## config.mk

```make
export PLATFORM = asap7
export DESIGN_NAME = if_stage
export DESIGN_NICKNAME = d
export VERILOG_FILES = /design/src/rtl/if_stage.sv
export SDC_FILE = /design/constraint.sdc
export NUM_CORES = 1
export LEC_CHECK = 0
export BUFFER_PORTS_ARGS = -buffer_cell BUFx2_ASAP7_75t_R
export CAP_MARGIN = 20
export CORE_MARGIN = 0.75
export CORE_UTILIZATION = 50
export CORNER = WC
export CTS_BUF_LIST = BUFx16f_ASAP7_75t_R
export CTS_CLUSTER_SIZE = 8
export DETAILED_ROUTE_END_ITERATION = 10
export HOLD_SLACK_MARGIN = 15.0
export PLACE_DENSITY = 0.74
export SLEW_MARGIN = 20
export SYNTH_ARGS = -nofsm -noshare
export SYNTH_HDL_FRONTEND = slang
export SYNTH_SLANG_ARGS = --single-unit
```

## constraint.sdc

```tcl
# times in ps, capacitances in fF
create_clock -name clk -period 820 [get_ports clk]
set_input_delay 41 -clock clk [delete_from_list [all_inputs] [get_ports clk]]
set_output_delay 41 -clock clk [all_outputs]
set_load 5 [all_outputs]
```

## src/rtl/if_stage.sv

```systemverilog
// Instruction-fetch stage: PC sequencing, instruction-memory request handshake,
// freeze skid buffer and branch redirect/flush into the IF/ID register.
module if_stage #(
    parameter logic [31:0] RESET_PC = 32'h0000_0000
) (
    input  logic        clk,
    input  logic        rst,
    input  logic        hazard,
    input  logic        sorthazard,
    input  logic        branchTaken,
    input  logic [31:0] branchAddr,
    output logic        imemReq,
    output logic [31:0] imemAddr,
    input  logic        imemAck,
    input  logic [31:0] imemData,
    output logic [31:0] pcOut,
    output logic [31:0] instOut,
    output logic        validOut
);

    localparam int unsigned XLEN = 32;
    localparam logic [XLEN-1:0] PC_STEP = XLEN'(4);

    typedef enum logic [1:0] {
        FETCH   = 2'd0,
        HOLD    = 2'd1,
        DISCARD = 2'd2
    } state_t;

    state_t          r_state;
    state_t          w_state_next;

    logic [XLEN-1:0] r_pc;
    logic [XLEN-1:0] r_skid;
    logic [XLEN-1:0] r_target;
    logic [XLEN-1:0] r_pc_out;
    logic [XLEN-1:0] r_inst_out;
    logic            r_valid_out;

    logic [XLEN-1:0] w_pc_next;
    logic [XLEN-1:0] w_skid_next;
    logic [XLEN-1:0] w_target_next;
    logic [XLEN-1:0] w_pc_out_next;
    logic [XLEN-1:0] w_inst_out_next;
    logic            w_valid_out_next;

    logic            w_req;
    logic            w_ack;
    logic            w_freeze;
    logic [XLEN-1:0] w_pc_plus4;

    assign w_freeze   = hazard | sorthazard;
    assign w_ack      = imemAck & w_req;
    assign w_pc_plus4 = r_pc + PC_STEP;

    // State register
    always_ff @(posedge clk) begin
        if (!rst) begin
            r_state <= FETCH;
        end else begin
            r_state <= w_state_next;
        end
    end

    // Next-state logic; a redirect always wins over a freeze
    always_comb begin
        w_state_next = r_state;
        case (r_state)
            FETCH: begin
                if (branchTaken) begin
                    if (!w_ack) w_state_next = DISCARD;
                end else if (w_ack && w_freeze) begin
                    w_state_next = HOLD;
                end
            end
            HOLD: begin
                if (branchTaken || !w_freeze) w_state_next = FETCH;
            end
            DISCARD: begin
                if (w_ack) w_state_next = FETCH;
            end
            default: w_state_next = FETCH;
        endcase
    end

    // Request strobe and datapath next values; everything holds by default
    always_comb begin
        w_req            = (r_state != HOLD);
        w_pc_next        = r_pc;
        w_skid_next      = r_skid;
        w_target_next    = r_target;
        w_pc_out_next    = r_pc_out;
        w_inst_out_next  = r_inst_out;
        w_valid_out_next = r_valid_out;
        case (r_state)
            FETCH: begin
                if (branchTaken) begin
                    w_inst_out_next  = '0;
                    w_valid_out_next = 1'b0;
                    if (w_ack) w_pc_next = branchAddr;
                    else       w_target_next = branchAddr;
                end else if (w_ack) begin
                    if (w_freeze) begin
                        w_skid_next = imemData;
                    end else begin
                        w_pc_out_next    = w_pc_plus4;
                        w_inst_out_next  = imemData;
                        w_valid_out_next = 1'b1;
                        w_pc_next        = w_pc_plus4;
                    end
                end else if (!w_freeze) begin
                    w_inst_out_next  = '0;
                    w_valid_out_next = 1'b0;
                end
            end
            HOLD: begin
                if (branchTaken) begin
                    w_pc_next        = branchAddr;
                    w_inst_out_next  = '0;
                    w_valid_out_next = 1'b0;
                end else if (!w_freeze) begin
                    w_pc_out_next    = w_pc_plus4;
                    w_inst_out_next  = r_skid;
                    w_valid_out_next = 1'b1;
                    w_pc_next        = w_pc_plus4;
                end
            end
            DISCARD: begin
                // The outstanding request belongs to the squashed path
                w_inst_out_next  = '0;
                w_valid_out_next = 1'b0;
                if (w_ack) begin
                    w_pc_next = branchTaken ? branchAddr : r_target;
                end else if (branchTaken) begin
                    w_target_next = branchAddr;
                end
            end
            default: begin
                w_inst_out_next  = '0;
                w_valid_out_next = 1'b0;
            end
        endcase
    end

    // Datapath registers: PC, skid, saved redirect target, IF/ID
    always_ff @(posedge clk) begin
        if (!rst) begin
            r_pc        <= RESET_PC;
            r_skid      <= '0;
            r_target    <= '0;
            r_pc_out    <= '0;
            r_inst_out  <= '0;
            r_valid_out <= 1'b0;
        end else begin
            r_pc        <= w_pc_next;
            r_skid      <= w_skid_next;
            r_target    <= w_target_next;
            r_pc_out    <= w_pc_out_next;
            r_inst_out  <= w_inst_out_next;
            r_valid_out <= w_valid_out_next;
        end
    end

    // Request is dropped immediately while reset is held
    assign imemReq  = rst & w_req;
    assign imemAddr = r_pc;
    assign pcOut    = r_pc_out;
    assign instOut  = r_inst_out;
    assign validOut = r_valid_out;

endmodule

```

### After elaboration in Yosys (flattened, before gate mapping)

Cells that the tools add are included.

* bits in registers: 163
* latch bits: 0
* bits in writable memories: 0
* memory bits (read-only): 0
* input bits: 70
* output and inout port bits: 98
* word-level logic and storage cells: 77
* memories kept: 0

* $add $sub $neg: 1
* multipliers: 0
* divide/modulo/power cells: 0
* order comparisons: 0
* eq/ne operators: 16
* shifts and indexed selects: 0
* muxes and demuxes: 36
* bitwise operators: 4
* reduce and logical (&&, ||, !) cells: 13

Operators by type and width (number)
* $mux 32: 20
* $pmux 32 s2: 3
* $pmux 32 s3: 1
* $add 32x3->32 const B: 1
* $ne 2x2->1 const B: 8
* $reduce_and 4->1: 4
* $ne 3x3->1 const B: 4
* $mux 2: 5
* $pmux 2 s3: 1
* $mux 1: 5
* $ne 4x4->1 const B: 1
* $reduce_bool 2->1: 2
* $reduce_and 3->1: 1
* $reduce_bool 3->1: 1
* $and 1x1->1: 2
* $eq 2x1->1 const B: 1
* $eq 2x2->1 const B: 1
* $logic_not 2->1: 1
* $ne 2x1->1 const B: 1
* $pmux 1 s2: 1
* $reduce_and 2->1: 1
* $logic_and 1x1->1: 1
* $logic_not 1->1: 1
* $logic_or 1x1->1: 1
* 2 further kinds: 2

### Longest topological paths before layout

Gate-level depths: netlist (run 1).

* depth after elaboration: 6
* gate-level depth with buffers: 9
* depth with buffers taken out: 5

### Worst setup path before layout (run 1)

No wires, ideal clock.

* kind: flip-flop to flip-flop
* start: reg r_pc[5], in the netlist imemAddr[5]
* end: reg r_pc_out[23], in the netlist pcOut[23]
* library setup time: 28.3 ps
* arrival: 445.5 ps
* setup slack: 346.2 ps
* cell stages (with the launch flop): 9
* buffers on the path: 3
* period minus slack after synthesis: 473.8 ps
* path through: DFFHQNx1 -> OR5x1 -> BUFx3 -> OR3x1 -> BUFx6f -> BUFx6f -> OR4x1 -> AOI211x1 -> OA21x2

* cells in the longest elaborated chain, start to end: 5

RTL lines
* start: declaration: line 33 `logic [XLEN-1:0] r_pc;`
* start signal: assignment: line 155 `r_pc <= w_pc_next;`
* $add 32x3->32 *: line 54 `assign w_pc_plus4 = r_pc + PC_STEP;`
* $mux 32 *: line 103, 121
* $mux 32: line 102 `end else if (w_ack) begin`
* $mux 32: line 97 `if (branchTaken) begin`
* $pmux 32 s2 *: line 95 `case (r_state)`
* end signal: assignment: line 158 `r_pc_out <= w_pc_out_next;`
* end: declaration: line 36 `logic [XLEN-1:0] r_pc_out;`

Mark *: on every way between the ends. The rest lies on a longest branch, timed or not. The select of a mux whose other input is x is not followed.
A chain may end at the register's enable or synchronous reset.

### Worst setup path in the final report (run 1)

* start: reg r_state[1]
* end: reg r_skid[9]

* cells in the longest elaborated chain, start to end: 3

RTL lines
* start: declaration: line 30 `state_t r_state;`
* start signal: assignment: line 61 `r_state <= w_state_next;`
* $ne 2x1->1: line 88 `w_req = (r_state != HOLD);`
* $and 1x1->1: line 53 `assign w_ack = imemAck & w_req;`
* $reduce_and 4->1 (no source line) *
* end signal: assignment: line 156 `r_skid <= w_skid_next;`
* end: declaration: line 34 `logic [XLEN-1:0] r_skid;`

Mark *: on every way between the ends. The rest lies on a longest branch, timed or not.

==> results of run 1 <==
[through the flow]
step	total power, µW	utilization	hold slack (ps)	instances
floorplan	288.4	-	71.41	1039
global route	546.4	0.5697	16.58	1234
detailed placement	297.4	0.5141	96.70	1139
finish	534.4	0.5697	17.11	1234
global placement	296.9	0.5141	94.72	1139
CTS	536.0	0.5697	15.83	1234
[metal layers]
metal | wire [µm] | share of wire
M2 | 1032 | 0.39
M3 | 1215 | 0.46
M4 | 285 | 0.11
M5 | 98 | 0.037
M6 | 4 | 0.0015
M7 | 0 | 0
[path summary, 6_finish.rpt]
kind	end	depth (start not counted)
max	r_skid[9]	6
min	r_target[25]	2
max reg2reg	r_skid[9]	6
min reg2reg	pcOut[26]	2
[cell type report]
cell class / instances / area, µm²
clock buffer: 22 / 7.057
clock inverter: 10 / 2.100
fill: 1239 / 106.2
inverter: 160 / 7.013
multi-input combinational: 519 / 55.74
sequential: 163 / 47.53
tap: 116 / 3.383
timing repair buffer: 244 / 17.86
[cell usage in the layout, fill, tap and decap left out]
cell	n
BUFx2	241
DFFHQNx1	163
INVx1	159
OA211x2	121
NAND2x1	84
OA21x2	48
AO221x1	48
AO21x1	35
OR3x1	31
AND3x1	26
AND2x2	23
BUFx16f	22
NOR2x1	14
OR2x2	14
OR4x1	10
AND4x1	9
OAI21x1	7
XNOR2x2	7
AOI211x1	7
AO32x1	6
AOI21x1	6
AO22x1	5
AOI22x1	4
CKINVDCx5p33	4
OR5x1	3
NOR3x1	3
AND5x1	3
INVx2	2
AO222x2	2
INVx6	2
BUFx3	2
XOR2x2	1
AOI221x1	1
AO31x2	1
CKINVDCx6p67	1
INVx5	1
INVx3	1
BUFx5	1
[power by group through the flow]
stage | clock [µW] | sequential (µW) | combinational [µW]
after floorplan | 0 | 215 | 73.9
after global placement | 0 | 216 | 81.4
after detailed placement | 0 | 216 | 81.8
after CTS | 239 | 211 | 86.0
after global routing | 245 | 211 | 90.2
final | 238 | 211 | 86.2
[flip-flops by register name, summed over array words and instances (netlist names)]
register,cells
imemAddr,32
r_skid,32
validOut,1
instOut,32
r_target,32
r_state,2
pcOut,32
[kinds of logic (layout without fill, tap and decap cells)]
logic type / count (synthesis) / count (layout) / synth area share
XOR/XNOR: 8 / 8 / 0.01027
buffers and inverters: 357 / 436 / 0.1730
AO/OA/AOI/OAI: 291 / 291 / 0.2766
flip-flops: 163 / 163 / 0.3806
AND/OR/NAND/NOR: 220 / 220 / 0.1595
[timing repair]
action / 4_1_cts / 5_1_grt
hold buffers: 63 / 0
gates resized for setup: 0 / 0
setup buffers: 0 / 0
hold endpoints to repair: 63 / 0
==> results.py, run 1 <==
metrics = {
    "clocking": {
        "tritoncts": "done",
        "clockRootBuffer": "BUFx16f",
        "h-tree-depth": 4,
        "clk_pin_slew_worst_paths_ps": 18,
        "cts-buffers-inserted": 17,
        "clkLatencyLatePin_ps": 85,
        "cts_buffer_depth": 2,
        "clock-sinks": 163,
    },
    "sta": {
        "slew_violations": 0,
        "fin_worst_skew_ps": 9.538,
        "final.setup.worst_slack_ps": 214.1,
        "max_freq_mhz": 1650,
        "maxSlewHeadroom": 0.2258,
        "setup_tns_ps": 0,
        "fin_crit_ps": 605.9,
        "finalHoldViolCount": 0,
        "fin_crit_sh": 0.7389,
        "worst_pin_slew_ps": 247.7,
        "setup_violations": 0,
        "rsz0062_at_grt": "no",
    },
    "setup_path": {
        "crit_family": "simple AND/OR/NAND/NOR gates",
        "crit_chain": "INVx2 > OR3x1 > OR2x2 > BUFx3 > NAND2x1 > OA211x2",
        "rrSetupSlack_ps": 214,
        "critPathLaunch": "r_state[1]",
        "crit_fanout": 35,
        "r2r-start": "r_state[1]",
        "start_kind": "flop",
        "arrival_ps": 676,
        "cp_slowest_stage_delay_ps": 139,
        "cp-end-kind": "flop",
        "crit_slowest_cell": "OR2x2",
        "critical_path_class": "reg -> reg",
        "cp.required_ps": 890,
        "crit_buf_inv": 2,
    },
    "pwr": {
        "ir_drop_v": 0.002230,
        "seqPwrFrac": 0.394,
        "swShare": 0.2643,
        "power.density_nw_per_um2": 3799,
        "netSwitchingPower_uw": 141.3,
        "p_leak_uw": 1.768,
        "clockPowerShare": 0.445,
        "p_comb_frac": 0.161,
        "power.internal_uw": 391.4,
    },
    "synthesis": {
        "yosysTopAreaCellShare": 0.3806,
        "synth.distinct_cells": 32,
        "synthArstFlopShare": 0,
        "synth_ff_type": "DFFHQNx1",
        "yosysTopAreaCell": "DFFHQNx1",
        "ys_warn_count": 1,
        "synth_most_common_cell": "BUFx2",
        "ys_seq_area_frac": 0.3806,
        "syn_nets": 1109,
        "synthTopCellsByArea": "DFFHQNx1, OA211x2, BUFx2",
        "syn-mean-instance-area_um2": 0.1202,
        "netlist_instances": 1039,
        "synth_common_cells": "BUFx2, DFFHQNx1, INVx1, OA211x2, NAND2x1",
        "syn_area_um2": 124.9,
        "ys_ff_latch": 163,
    },
    "floorplan": {
        "die_y_um": 17.30,
        "die_w_um": 17.30,
        "start_util": 0.5057,
        "dieArea_um2": 299.4,
        "core_area_um2": 246.9,
        "rows": 58,
        "io_pins": 168,
    },
    "place": {
        "hpwl_mm": 1.798,
        "dpl_cell_area_um2": 126.9,
        "dp_slack_ps": 218.0,
        "gp_congestion": 0.5911,
        "port_buffers": 167,
    },
    "route": {
        "drc_errors": 0,
        "drt_iter0_drc": 303,
        "num_vias": 9357,
        "drt-total-wl_mm": 2.636,
        "firstDrtPassIters": 4,
        "vias_per_cell": 7.583,
        "wl_per_cell_um": 2.136,
        "ant_nets": 0,
    },
    "global_route": {
        "gr-usage-m2": 0.2540,
        "grtUsagem4": 0.03018,
        "grt_overflow": 0,
        "grt_util_m3": 0.1996,
        "grt_pass1_vias": 8215,
        "grt.busiest_layer": "M2",
        "grt_usage": 0.1051,
        "grt_max_degree": 92,
        "grt_pass1_wl_mm": 4.109,
    },
    "layout": {
        "area_growth_pct": 12.66,
        "finalNetCount": 1175,
        "diodes": 0,
        "finalInstanceArea_um2": 140.7,
        "drive_gt1_frac": 0.4419,
    },
    "worst_hold_path": {
        "hp-start": "branchAddr[25]",
        "hold_class": "in -> reg",
    },
    "outcome": {
        "status": "finished clean",
    },
    "flow_run": {
        "cap_violations": 0,
    },
}
No activity file was read; power rests on OpenSTA's default activity.
==> run 2: changes to the inputs <==
- clock period: 820 -> 584 ps (I/O delays scaled with it)
==> run 2 against run 1 <==
Sequential share of layout area is 0.41 points lower. Highest routed layer is now M5. Clock power up 37%. Fmax rose by 19%. Cell count is 1.5% higher. Die area did not move. Cell area increased by 1.2%. Largest power group unchanged. First-iteration DRC count up 2.3%. Count of clock-buffer cells in the layout decreased by 2. Setup slack worse by 140 ps. Utilization up 0.70 points. Non-clock buffer count rose by 19.
==> results.py, run 2 (same netlist as run 1, synthesis figures left out) <==
metrics = {
    "setup_path": {
        "start_kind": "flop",
        "arrival_ps": 577,
        "crit_fanout": 26,
        "critical_path_class": "reg -> reg",
        "cp-end-kind": "flop",
        "cp.required_ps": 653,
    },
    "sta": {
        "fin_crit_ps": 508.1,
        "whs_ps": 16.65,
        "fin_crit_sh": 0.8700,
        "maxSlewHeadroom": 0.2339,
        "worst_pin_slew_ps": 245.2,
        "setup_tns_ps": 0,
        "fin_worst_skew_ps": 18.62,
        "rsz0062_at_grt": "no",
        "max_freq_mhz": 1968,
        "finalHoldViolCount": 0,
        "slew_violations": 0,
        "setup_violations": 0,
    },
    "pwr": {
        "total_power_uw": 742.2,
        "ir_drop_v": 0.002905,
        "p_leak_uw": 1.791,
        "power.density_nw_per_um2": 5212,
    },
    "layout": {
        "drive_gt1_frac": 0.4512,
        "diodes": 0,
        "finalInstanceArea_um2": 142.4,
        "final_common_cell": "BUFx2",
        "final_cell_count_no_fill": 1253,
        "finalNetCount": 1194,
        "fill_cells": 1225,
        "area_growth_pct": 14.03,
        "layout_common_cells": "BUFx2, DFFHQNx1, INVx1",
    },
    "clocking": {
        "clock-sinks": 163,
        "clkLatencyLatePin_ps": 92,
        "cts-buffers-inserted": 17,
        "cts_buffer_depth": 2,
        "h-tree-depth": 4,
        "cts_resized": 0,
        "tritoncts": "done",
        "postCtsSetupRepairBufs": 0,
        "clk_pin_slew_worst_paths_ps": 21,
        "clockRootBuffer": "BUFx16f",
    },
    "flow_run": {
        "cap_violations": 0,
    },
    "place": {
        "gp_congestion": 0.5730,
        "hpwl_mm": 1.811,
        "placed_cells": 1149,
        "dpl_cell_area_um2": 127.9,
        "port_buffers": 167,
    },
    "route": {
        "highest-signal-layer": "M5",
        "num_vias": 9340,
        "route.m3.wl_mm": 1.245,
        "drc_errors": 0,
        "drt-total-wl_mm": 2.663,
        "firstDrtPassIters": 4,
        "wl_per_cell_um": 2.125,
        "m2Wirelength_mm": 1.043,
        "ant_nets": 0,
        "drt_iter0_drc": 310,
        "wl_m4_um": 292,
        "vias_per_cell": 7.454,
    },
    "global_route": {
        "grt_pass1_vias": 8312,
        "grt_usage": 0.1066,
        "grt_max_degree": 87,
        "grt_pass1_wl_mm": 4.151,
        "grt_overflow": 0,
    },
    "floorplan": {
        "start_util": 0.5057,
        "rows": 58,
        "dieArea_um2": 299.4,
        "core_area_um2": 246.9,
        "io_pins": 168,
        "die_w_um": 17.30,
        "die_y_um": 17.30,
    },
    "worst_hold_path": {
        "hold_class": "in -> reg",
    },
    "outcome": {
        "status": "finished clean",
    },
}
==> run 2: worst max-delay path: stages, from the launching register on <==
cell and delay (ps):
DFFHQNx1 86, INVx2 39, OR3x1 81, OR2x2 121, BUFx6f 76, NAND2x1 19, OA211x2 55
==> run 2: final cells by class <==
class	count	area [µm²]	share of cell area
clock buffer	20	6.415	0.04505
clock inverter	12	2.858	0.02007
inverter	160	7.013	0.04925
multi-input combinational	519	55.74	0.3914
sequential	163	47.53	0.3338
tap	116	3.383	0.02375
timing repair buffer	263	19.46	0.1367
==> run 2: final timing paths <==
path	start	endpoint	slack [ps]	cells after the start
max	r_state[1]	r_skid[9]	76	6
min	branchAddr[22]	r_target[22]	17	3
max reg2reg	r_state[1]	r_skid[9]	76	6
min reg2reg	pcOut[26]	pcOut[26]	96	2
==> run 2: through the flow <==
stage | setup WS, ps | util
detailed placement | 88.53 | 0.5179
finish | 75.92 | 0.5767
global route | 54.99 | 0.5767
CTS | 86.84 | 0.5746
global placement | 93.95 | 0.5179
floorplan | 110.2 | -
==> run 2: power breakdown <==
group / switching [µW] / leakage [µW] / internal, µW / total, µW
clock: 128 / 0.167 / 196 / 325
sequential: 10.9 / 0.438 / 284 / 295
combinational: 64.3 / 1.19 / 56.7 / 122
total: 204 / 1.79 / 537 / 742
==> run 2: layer usage <==
layer	vias to the layer above	global-route usage
M3	658	0.2057
M2	4970	0.2586
M4	110	0.02730
M1	3602	-
M7	-	0
M6	0	0
M5	0	0.02886
==> run 2: what timing repair did <==
action                                  4_1_cts  5_1_grt
hold endpoints to repair                     71        7
endpoints found under the setup margin        0        0
hold buffers                                 65        7
